--- config.mk ---
export PLATFORM = asap7
export DESIGN_NAME = alu_seq
export DESIGN_NICKNAME = d
export VERILOG_FILES = /design/src/rtl/alu_seq.sv
export SDC_FILE = /design/constraint.sdc
export NUM_CORES = 1
export LEC_CHECK = 0
export ABC_AREA = 1
export BUFFER_PORTS_ARGS = -buffer_cell BUFx3_ASAP7_75t_R
export CORE_ASPECT_RATIO = 0.8
export CORE_UTILIZATION = 40
export CORNER = TC
export DETAILED_ROUTE_END_ITERATION = 16
export SKIP_LAST_GASP = 1
export SYNTH_ARGS = -nofsm -noshare
export SYNTH_HDL_FRONTEND = slang
export SYNTH_SLANG_ARGS = --single-unit
export TNS_END_PERCENT = 50
--- constraint.sdc ---
# times in ps, capacitances in fF
create_clock -name clock -period 920 [get_ports clock]
set_clock_uncertainty 10 [all_clocks]
set_input_delay 138 -clock clock [delete_from_list [all_inputs] [get_ports clock]]
set_output_delay 138 -clock clock [all_outputs]
set_load 5 [all_outputs]
--- src/rtl/alu_seq.sv ---
// Sequential ALU: single-cycle add/sub/and/or/sll/sra, iterative signed mul/div
// (one bit per cycle), valid/ready handshake on both sides, registered flags.
module alu_seq #(
  parameter int unsigned WIDTH   = 32,
  parameter int unsigned SHAMT_W = 5
) (
  input  logic               clock,
  input  logic               reset,
  input  logic               in_valid,
  output logic               in_ready,
  input  logic [WIDTH-1:0]   data_operandA,
  input  logic [WIDTH-1:0]   data_operandB,
  input  logic [4:0]         ctrl_ALUopcode,
  input  logic [SHAMT_W-1:0] ctrl_shiftamt,
  output logic               out_valid,
  input  logic               out_ready,
  output logic [WIDTH-1:0]   data_result,
  output logic               isNotEqual,
  output logic               isLessThan,
  output logic               overflow,
  output logic               exception
);

  localparam int unsigned    CNT_W   = $clog2(WIDTH);
  localparam logic [4:0]     OP_ADD  = 5'b00000;
  localparam logic [4:0]     OP_SUB  = 5'b00001;
  localparam logic [4:0]     OP_AND  = 5'b00010;
  localparam logic [4:0]     OP_OR   = 5'b00011;
  localparam logic [4:0]     OP_SLL  = 5'b00100;
  localparam logic [4:0]     OP_SRA  = 5'b00101;
  localparam logic [4:0]     OP_MUL  = 5'b00110;
  localparam logic [4:0]     OP_DIV  = 5'b00111;
  localparam logic [WIDTH-1:0] MIN_NEG = {1'b1, {(WIDTH-1){1'b0}}};

  typedef enum logic [1:0] {IDLE, CALC, DONE} state_t;

  state_t             state_q, state_d;
  logic               in_ready_q, in_ready_d;
  logic [CNT_W-1:0]   cnt_q, cnt_d;
  logic [WIDTH-1:0]   hi_q, hi_d, lo_q, lo_d, mag_q, mag_d;
  logic               is_div_q, is_div_d, neg_q, neg_d;
  logic               ne_p_q, ne_p_d, lt_p_q, lt_p_d, dovf_q, dovf_d;
  logic [WIDTH-1:0]   res_q, res_d;
  logic               ne_q, ne_d, lt_q, lt_d, ovf_q, ovf_d, exc_q, exc_d;

  logic [WIDTH-1:0]   a_abs, b_abs, sum, diff;
  logic               add_ovf, sub_ovf, cmp_ne, cmp_lt, accept, long_op;
  logic [WIDTH:0]     mul_sum, div_sh, div_tr;
  logic [WIDTH-1:0]   step_hi, step_lo, quot;
  logic [2*WIDTH-1:0] prod_s;
  logic               mul_ovf;

  assign in_ready    = in_ready_q;
  assign out_valid   = (state_q == DONE);
  assign data_result = res_q;
  assign isNotEqual  = ne_q;
  assign isLessThan  = lt_q;
  assign overflow    = ovf_q;
  assign exception   = exc_q;

  // Operand-side arithmetic and comparison flags for the request at the inputs.
  always_comb begin
    a_abs   = data_operandA[WIDTH-1] ? -data_operandA : data_operandA;
    b_abs   = data_operandB[WIDTH-1] ? -data_operandB : data_operandB;
    sum     = data_operandA + data_operandB;
    diff    = data_operandA - data_operandB;
    add_ovf = (data_operandA[WIDTH-1] == data_operandB[WIDTH-1]) &&
              (sum[WIDTH-1] != data_operandA[WIDTH-1]);
    sub_ovf = (data_operandA[WIDTH-1] != data_operandB[WIDTH-1]) &&
              (diff[WIDTH-1] != data_operandA[WIDTH-1]);
    cmp_ne  = (diff != '0);
    cmp_lt  = diff[WIDTH-1] ^ sub_ovf;
    accept  = in_valid && in_ready_q;
    long_op = (ctrl_ALUopcode == OP_MUL) ||
              ((ctrl_ALUopcode == OP_DIV) && (data_operandB != '0));
  end

  // One iteration of the magnitude datapath; hi/lo are shared by mul (accumulator /
  // multiplier) and div (remainder / dividend-then-quotient). Sign is reapplied last.
  always_comb begin
    mul_sum = {1'b0, hi_q} + (lo_q[0] ? {1'b0, mag_q} : '0);
    div_sh  = {hi_q, lo_q[WIDTH-1]};
    div_tr  = div_sh - {1'b0, mag_q};
    if (is_div_q) begin
      if (!div_tr[WIDTH]) begin
        step_hi = div_tr[WIDTH-1:0];
        step_lo = {lo_q[WIDTH-2:0], 1'b1};
      end else begin
        step_hi = div_sh[WIDTH-1:0];
        step_lo = {lo_q[WIDTH-2:0], 1'b0};
      end
    end else begin
      step_hi = mul_sum[WIDTH:1];
      step_lo = {mul_sum[0], lo_q[WIDTH-1:1]};
    end
    prod_s  = neg_q ? -{step_hi, step_lo} : {step_hi, step_lo};
    mul_ovf = !((&prod_s[2*WIDTH-1:WIDTH-1]) || ~(|prod_s[2*WIDTH-1:WIDTH-1]));
    quot    = neg_q ? -step_lo : step_lo;
  end

  // Next-state and output-register logic.
  always_comb begin
    state_d  = state_q;
    cnt_d    = cnt_q;
    hi_d     = hi_q;
    lo_d     = lo_q;
    mag_d    = mag_q;
    is_div_d = is_div_q;
    neg_d    = neg_q;
    ne_p_d   = ne_p_q;
    lt_p_d   = lt_p_q;
    dovf_d   = dovf_q;
    res_d    = res_q;
    ne_d     = ne_q;
    lt_d     = lt_q;
    ovf_d    = ovf_q;
    exc_d    = exc_q;
    case (state_q)
      IDLE: begin
        if (accept) begin
          if (long_op) begin
            state_d  = CALC;
            cnt_d    = '0;
            hi_d     = '0;
            is_div_d = (ctrl_ALUopcode == OP_DIV);
            lo_d     = (ctrl_ALUopcode == OP_DIV) ? a_abs : b_abs;
            mag_d    = (ctrl_ALUopcode == OP_DIV) ? b_abs : a_abs;
            neg_d    = data_operandA[WIDTH-1] ^ data_operandB[WIDTH-1];
            ne_p_d   = cmp_ne;
            lt_p_d   = cmp_lt;
            dovf_d   = (ctrl_ALUopcode == OP_DIV) && (data_operandA == MIN_NEG) &&
                       (data_operandB == '1);
          end else begin
            state_d = DONE;
            ne_d    = cmp_ne;
            lt_d    = cmp_lt;
            res_d   = '0;
            ovf_d   = 1'b0;
            exc_d   = 1'b0;
            case (ctrl_ALUopcode)
              OP_ADD: begin res_d = sum;  ovf_d = add_ovf; end
              OP_SUB: begin res_d = diff; ovf_d = sub_ovf; end
              OP_AND: res_d = data_operandA & data_operandB;
              OP_OR:  res_d = data_operandA | data_operandB;
              OP_SLL: res_d = data_operandA << ctrl_shiftamt;
              OP_SRA: res_d = $signed(data_operandA) >>> ctrl_shiftamt;
              default: exc_d = 1'b1;
            endcase
          end
        end
      end
      CALC: begin
        hi_d  = step_hi;
        lo_d  = step_lo;
        cnt_d = cnt_q + CNT_W'(1);
        if (cnt_q == CNT_W'(WIDTH - 1)) begin
          state_d = DONE;
          cnt_d   = '0;
          ne_d    = ne_p_q;
          lt_d    = lt_p_q;
          exc_d   = 1'b0;
          res_d   = is_div_q ? quot : prod_s[WIDTH-1:0];
          ovf_d   = is_div_q ? dovf_q : mul_ovf;
        end
      end
      DONE: begin
        if (out_ready) state_d = IDLE;
      end
      default: state_d = IDLE;
    endcase
    in_ready_d = (state_d == IDLE);
  end

  // State and output registers; reset drops any in-flight operation.
  always_ff @(posedge clock or negedge reset) begin
    if (!reset) begin
      state_q    <= IDLE;
      in_ready_q <= 1'b0;
      cnt_q      <= '0;
      hi_q       <= '0;
      lo_q       <= '0;
      mag_q      <= '0;
      is_div_q   <= 1'b0;
      neg_q      <= 1'b0;
      ne_p_q     <= 1'b0;
      lt_p_q     <= 1'b0;
      dovf_q     <= 1'b0;
      res_q      <= '0;
      ne_q       <= 1'b0;
      lt_q       <= 1'b0;
      ovf_q      <= 1'b0;
      exc_q      <= 1'b0;
    end else begin
      state_q    <= state_d;
      in_ready_q <= in_ready_d;
      cnt_q      <= cnt_d;
      hi_q       <= hi_d;
      lo_q       <= lo_d;
      mag_q      <= mag_d;
      is_div_q   <= is_div_d;
      neg_q      <= neg_d;
      ne_p_q     <= ne_p_d;
      lt_p_q     <= lt_p_d;
      dovf_q     <= dovf_d;
      res_q      <= res_d;
      ne_q       <= ne_d;
      lt_q       <= lt_d;
      ovf_q      <= ovf_d;
      exc_q      <= exc_d;
    end
  end

endmodule

==> results of run 1 <==
[layout make-up]
| type | instances | area, um^2 |
|---|---|---|
| Tie cell | 145 | 6.34 |
| Sequential cell | 145 | 55.0 |
| Tap cell | 268 | 7.81 |
| Inverter | 537 | 23.7 |
| Clock buffer | 18 | 5.38 |
| Clock inverter | 14 | 3.31 |
| Multi-Input combinational cell | 3201 | 330 |
| Timing Repair Buffer | 149 | 13.6 |
| Fill cell | 5803 | 607 |
[path summary, 6_finish.rpt]
check,to,slack (ps),cells past startpoint,start
setup / recovery,overflow,130,28,lo_q[31]
min in group asynchronous,hi_q[22],50,1,reset
hold / removal,lo_q[8],47,1,lo_q[8]
max in group asynchronous,data_result[2],634,2,reset
hold reg to reg,lo_q[8],47,1,lo_q[8]
setup reg to reg,overflow,130,28,lo_q[31]
[cells in the final DEF, fill, tap and decap left out, drive strengths merged, types with 52 or more instances in the layout]
cell type	count
NOR2	577
INV	543
AO21	503
NAND2	440
AOI21	290
AND2	281
OAI21	264
OA21	173
XOR2	171
BUF	167
DFFASRHQN	145
TIEHI	145
AND3	89
OR3	81
OA211	52
[state kept, by name, summed over array words and instances, names as in the netlist, 2 cells and up]
| register | count |
|---|---|
| data_result | 32 |
| hi_q | 32 |
| lo_q | 32 |
| mag_q | 32 |
| cnt_q | 5 |
| state_q | 2 |
[logic make-up after synthesis]
| kind of cell | after synthesis | synth area share |
|---|---|---|
| xor+xnor | 206 | 0.0777 |
| buf+inv | 761 | 0.0965 |
| simple gates | 1597 | 0.346 |
| flops | 145 | 0.129 |
| compound gates | 1387 | 0.346 |
| fa+ha+maj | 11 | 0.00442 |
| other cells | 1 | 0.000103 |
[per-layer routing]
| metal | track usage | vias to the layer above |
|---|---|---|
| M7 | 0 | - |
| M3 | 0.217 | 2771 |
| M1 | - | 13500 |
| M6 | 0.00175 | 0 |
| M2 | 0.351 | 20500 |
| M4 | 0.0493 | 159 |
| M5 | 0.0125 | 16 |
[power groups by stage]
| stage | Sequential [mW] | Combinational, mW | Clock (mW) |
|---|---|---|---|
| 2_1_floorplan | 0.368 | 2.23 | 0 |
| 3_3_place_gp | 0.423 | 2.49 | 0 |
| 3_5_place_dp | 0.423 | 2.50 | 0 |
| 4_1_cts | 0.420 | 2.50 | 0.246 |
| 5_1_grt | 0.427 | 2.62 | 0.253 |
| 6_report | 0.421 | 2.53 | 0.245 |
[per-stage QoR]
step / utilization / instances / power (mW) / hold slack (ps)
after floorplan: - / 4252 / 2.60 / 44.8
final: 0.423 / 4477 / 3.19 / 46.8
after global placement: 0.415 / 4445 / 2.91 / 46.7
after global routing: 0.423 / 4477 / 3.30 / 48.6
after detailed placement: 0.415 / 4445 / 2.92 / 47.0
after CTS: 0.423 / 4477 / 3.17 / 46.6
[worst max-delay path: cells and delay by family, from the launching register on]
kind / cells / cell delay [ps]
fa+ha+maj: 1 / 36
compound gates: 8 / 151
buf+inv: 4 / 147
flops: 1 / 76
xor+xnor: 1 / 38
simple gates: 14 / 295
[synth_stat cells, types with 2 or more instances]
master,count
AOI22x1,11
AND4x1,15
DFFASRHQNx1,145
NAND3x2,2
AND3x1,89
BUFx4f,5
AND2x2,280
AO32x1,10
BUFx3,11
NOR3x1,33
OAI22x1,20
XOR2x2,168
BUFx6f,8
NOR2x1,572
OR4x1,8
BUFx2,199
OR2x2,16
AO221x1,17
XOR2x1,3
OAI21x1,264
NAND2x1,430
INVx2,5
AO21x1,502
OA211x2,52
AOI21x1,290
AO22x1,34
AND5x1,13
OR3x1,81
NOR2x2,5
NAND3x1,42
NAND2x2,10
MAJx2,5
AOI211x1,6
XNOR2x2,34
OA21x2,173
INVx1,531
AOI221x1,5
FAx1,6
==> flow_summary.json, run 1 <==
{
  "synthCells": 4108,
  "ys.flop_type": "DFFASRHQNx1",
  "pwr-share-comb": 0.791,
  "power.density_mw_per_mm2": 7180,
  "drv_cap": 0,
  "p_clk_frac": 0.077,
  "clkSlewWorstSetupHoldPaths_ps": 15,
  "yosys_warnings": 1,
  "ctsHoldBuffers": 0,
  "synth.avg_cell_area_um2": 0.104,
  "dpl.hpwl_mm": 10.8,
  "seqPwrFrac": 0.132,
  "pin_count": 116,
  "numCtsBuffers": 17,
  "maxSlewViolCount": 0,
  "io_buffers": 115,
  "cp.required_ps": 975,
  "dpl-instance-area_um2": 436,
  "leakagePower_nw": 346,
  "synthTopCellsByArea": "DFFASRHQNx1 (13%), NOR2x1 (12%), AO21x1 (10%)",
  "htree_levels": 4,
  "cp.arrival_ps": 845,
  "outcome": "finished, final reports clean",
  "routedWlPerCell_um": 2.94,
  "ys_seq_elements": 145,
  "drive_gt1_frac": 0.224,
  "worst_pin_slew_ps": 281,
  "grt_setup_unrepaired": "false",
  "cts-root-buf": "BUFx8",
  "start_kind": "flop",
  "min_period_ps": 790,
  "route.m3.wl_mm": 5.43,
  "cts_resized": 0,
  "relSlewSlack": 0.122,
  "post-place-ws_ps": 126,
  "critical_path_class": "flop to flop",
  "clk_latency_ps": 88,
  "initial_core_util": 0.405,
  "vdd_drop_max_mv": 3.80,
  "switchingPower_mw": 1.82,
  "ys_types": 46,
  "setup_viol_count_final": 0,
  "critPathMaxStageDelay_ps": 76,
  "grt_max_degree": 96,
  "cts_setup_buffers": 0,
  "dr_wl_m4_mm": 1.92,
  "end_kind": "flop",
  "fin_nets": 4280,
  "synthArstFlopShare": 1.00,
  "highest_layer": "M6",
  "cts_num_sinks": 145,
  "gp_congestion": 0.650,
  "cts_buffer_depth": 2,
  "overflow": 0,
  "area_growth_pct": 4.46,
  "dr.first_iter.drc_count": 763,
  "design_area_um2": 445,
  "path_max_fanout": 26,
  "drc": 0,
  "first_pass_iters": 6,
  "die_w_um": 38.5,
  "ys_seq_area_frac": 0.129,
  "vias": 36900,
  "viasPerCell": 8.25,
  "fin_ws_ps": 130,
  "grt_pass1_vias": 30400,
  "wl_m2_mm": 5.64,
  "dieArea_mm2": 0.00120,
  "finalCritPeriodShare": 0.859,
  "die_h_um": 31.2,
  "core_mm2": 0.00105,
  "ant_nets": 0,
  "path_common_cell": "NOR2x1",
  "power.share.switching": 0.569,
  "cp_slowest_cell": "DFFASRHQNx1",
  "cts_tree": "built",
  "placementRows": 107,
  "fmax_mhz": 1270,
  "synth_top_area_frac": 0.129,
  "track_usage": 0.128,
  "grt_pass1_wl_mm": 18.9,
  "tns_ps": 0,
  "antenna_cells": 0,
  "hold_viol_final": 0,
  "finalWirelength_mm": 13.2,
  "syn-cell-area_um2": 426,
  "hold_class": "flop to flop",
  "yosysTopAreaCell": "DFFASRHQNx1",
  "power.internal_mw": 1.38
}
Note: power is estimated with default switching activity, not from simulation.
==> run 2: changes to the inputs <==
Settings changed: ABC_AREA 1 to not set.
==> flow_summary.json, run 2 <==
{
  "outcome": "finished, final reports clean",
  "hold_class": "flop to flop",
  "synth.avg_cell_area_um2": 0.115,
  "cts_tree": "built",
  "power.internal_mw": 1.51,
  "fmax_mhz": 1130,
  "vias": 36700,
  "drive_gt1_frac": 0.414,
  "seqPwrFrac": 0.149,
  "synthCells": 3570,
  "synth_top_area_frac": 0.134,
  "pwr-share-comb": 0.770,
  "numCtsBuffers": 17,
  "syn-cell-area_um2": 410,
  "p_clk_frac": 0.082,
  "hold_viol_final": 0,
  "htree_levels": 4,
  "routedWlPerCell_um": 3.60,
  "cts_setup_buffers": 0,
  "power.density_mw_per_mm2": 6930,
  "grt_pass1_vias": 28900,
  "cts_resized": 0,
  "overflow": 0,
  "first_pass_iters": 5,
  "core_mm2": 0.00101,
  "final_cell_mix": "AO21x1 (409), AND2x2 (283), XNOR2x2 (236)",
  "finalCritPeriodShare": 0.961,
  "gp_congestion": 0.664,
  "fin_nets": 3697,
  "leakagePower_nw": 344,
  "track_usage": 0.140,
  "drc": 0,
  "dpl.hpwl_mm": 11.2,
  "wl_m2_mm": 5.64,
  "cp_slowest_cell": "DFFASRHQNx1",
  "path_max_fanout": 20,
  "start_kind": "flop",
  "synthTopCellsByArea": "DFFASRHQNx1 (13%), XNOR2x2 (9.2%), AO21x1 (8.7%)",
  "fin_ws_ps": 36.1,
  "mostFrequentLayoutCell": "AO21x1",
  "worst_pin_slew_ps": 235,
  "clk_latency_ps": 86,
  "cts_buffer_depth": 2,
  "cts-root-buf": "BUFx8",
  "setup_viol_count_final": 0,
  "placementRows": 105,
  "power.share.switching": 0.489,
  "holdPathStages": 1,
  "switchingPower_mw": 1.44,
  "clkSlewWorstSetupHoldPaths_ps": 14,
  "drv_cap": 0,
  "tns_ps": 0,
  "cp.arrival_ps": 949,
  "ys.flop_type": "DFFASRHQNx1",
  "area_growth_pct": 4.02,
  "grt_max_degree": 64,
  "r2r_cells": 21,
  "post-place-ws_ps": 23.8,
  "viasPerCell": 9.44,
  "ys_types": 41,
  "cp.required_ps": 986,
  "ys_seq_elements": 145,
  "dieArea_mm2": 0.00116,
  "finalWirelength_mm": 14.0,
  "cts_num_sinks": 145,
  "vdd_drop_max_mv": 2.61,
  "die_w_um": 37.8,
  "route.m3.wl_mm": 5.65,
  "ctsHoldBuffers": 0,
  "io_buffers": 115,
  "critical_path_class": "flop to flop",
  "grt_setup_unrepaired": "false",
  "synthArstFlopShare": 1.00,
  "die_h_um": 30.6,
  "yosys_warnings": 1,
  "cp_cell_sequence": "INVx1 -> AND2x2 -> FAx1 -> INVx1 -> MAJx2 -> AO211x2 -> AO21x1 -> AOI211x1 -> BUFx3 -> OR4x1 -> AND2x2 -> OA31x2 -> AND4x1 -> AND3x1 -> AND4x1 -> NOR2x1 -> XNOR2x2 -> AND5x1 -> AND5x1 -> AOI221x1 -> AO31x2",
  "pin_count": 116,
  "dr.first_iter.drc_count": 1174,
  "grt_pass1_wl_mm": 19.5,
  "final_util": 0.421,
  "critPathMaxStageDelay_ps": 77,
  "dr_wl_m4_mm": 2.52,
  "ant_nets": 0,
  "yosysTopAreaCell": "DFFASRHQNx1",
  "end_kind": "flop",
  "maxSlewViolCount": 0,
  "synth_common_cells": "AO21x1 (409), BUFx2 (315), AND2x2 (283)",
  "antenna_cells": 0,
  "ys_seq_area_frac": 0.134,
  "yosysMostFrequentCell": "AO21x1",
  "min_period_ps": 884,
  "initial_core_util": 0.405,
  "relSlewSlack": 0.267
}
-- run 2: power by group through the flow --
stage	Combinational (mW)	Sequential, mW	Clock, mW
finish	2.27	0.438	0.241
global route	2.34	0.445	0.248
CTS	2.24	0.436	0.242
detailed placement	2.23	0.439	0
global placement	2.23	0.439	0
floorplan	1.98	0.358	0
-- run 2: through the flow --
stage	std cells	area (um^2)	hold WS (ps)	total power, mW
after detailed placement	3857	418	50.2	2.67
after global routing	3888	426	49.1	3.03
after CTS	3888	426	46.9	2.91
after global placement	3857	418	49.7	2.67
final	3888	426	49.7	2.95
after floorplan	3714	416	44.8	2.33
-- run 2: cells by family (layout without fill, tap and decap cells) --
kind of cell | Yosys count | after routing | share of synthesized area
simple gates | 1191 | 1191 | 0.268
compound gates | 1258 | 1258 | 0.357
buf+inv | 557 | 468 | 0.0826
flops | 145 | 145 | 0.134
other cells | 1 | 145 | 0.000107
xor+xnor | 317 | 317 | 0.124
fa+ha+maj | 101 | 101 | 0.0334
-- run 2: layer usage --
layer | GRT usage | vias to the layer above
M5 | 0.0168 | 12
M2 | 0.372 | 20400
M3 | 0.227 | 3302
M4 | 0.0731 | 191
M6 | 0 | 2
M1 | - | 12800
M7 | 0 | -
-- run 2: worst paths after layout --
| check | startpoint | endpoint | slack, ps |
|---|---|---|---|
| max in group asynchronous | reset | ne_p_q | 656 |
| min in group asynchronous | reset | mag_q[7] | 54 |
| max | mag_q[0] | overflow | 36 |
| min | data_result[3] | data_result[3] | 50 |
| min reg2reg | data_result[3] | data_result[3] | 50 |
| max reg2reg | mag_q[0] | overflow | 36 |
-- run 2: critical path: cells and delay by family (launching register included) --
family                     cells  cell delay, ps
adders and majority gates      2              69
xor gates and xnor gates       1              36
and+or+nand+nor                9             388
DFF                            1              77
buffers and inverters          3              87
AOI/OAI and AO/OA              6             197
-- run 2: layout make-up --
cell class / instances / area (um^2)
fill: 5286 / 586
multi-input combinational: 2867 / 321
sequential: 145 / 55.0
timing repair buffer: 201 / 18.2
inverter: 236 / 10.3
tap: 263 / 7.67
tie: 145 / 6.34
clock buffer: 18 / 5.51
clock inverter: 13 / 2.27
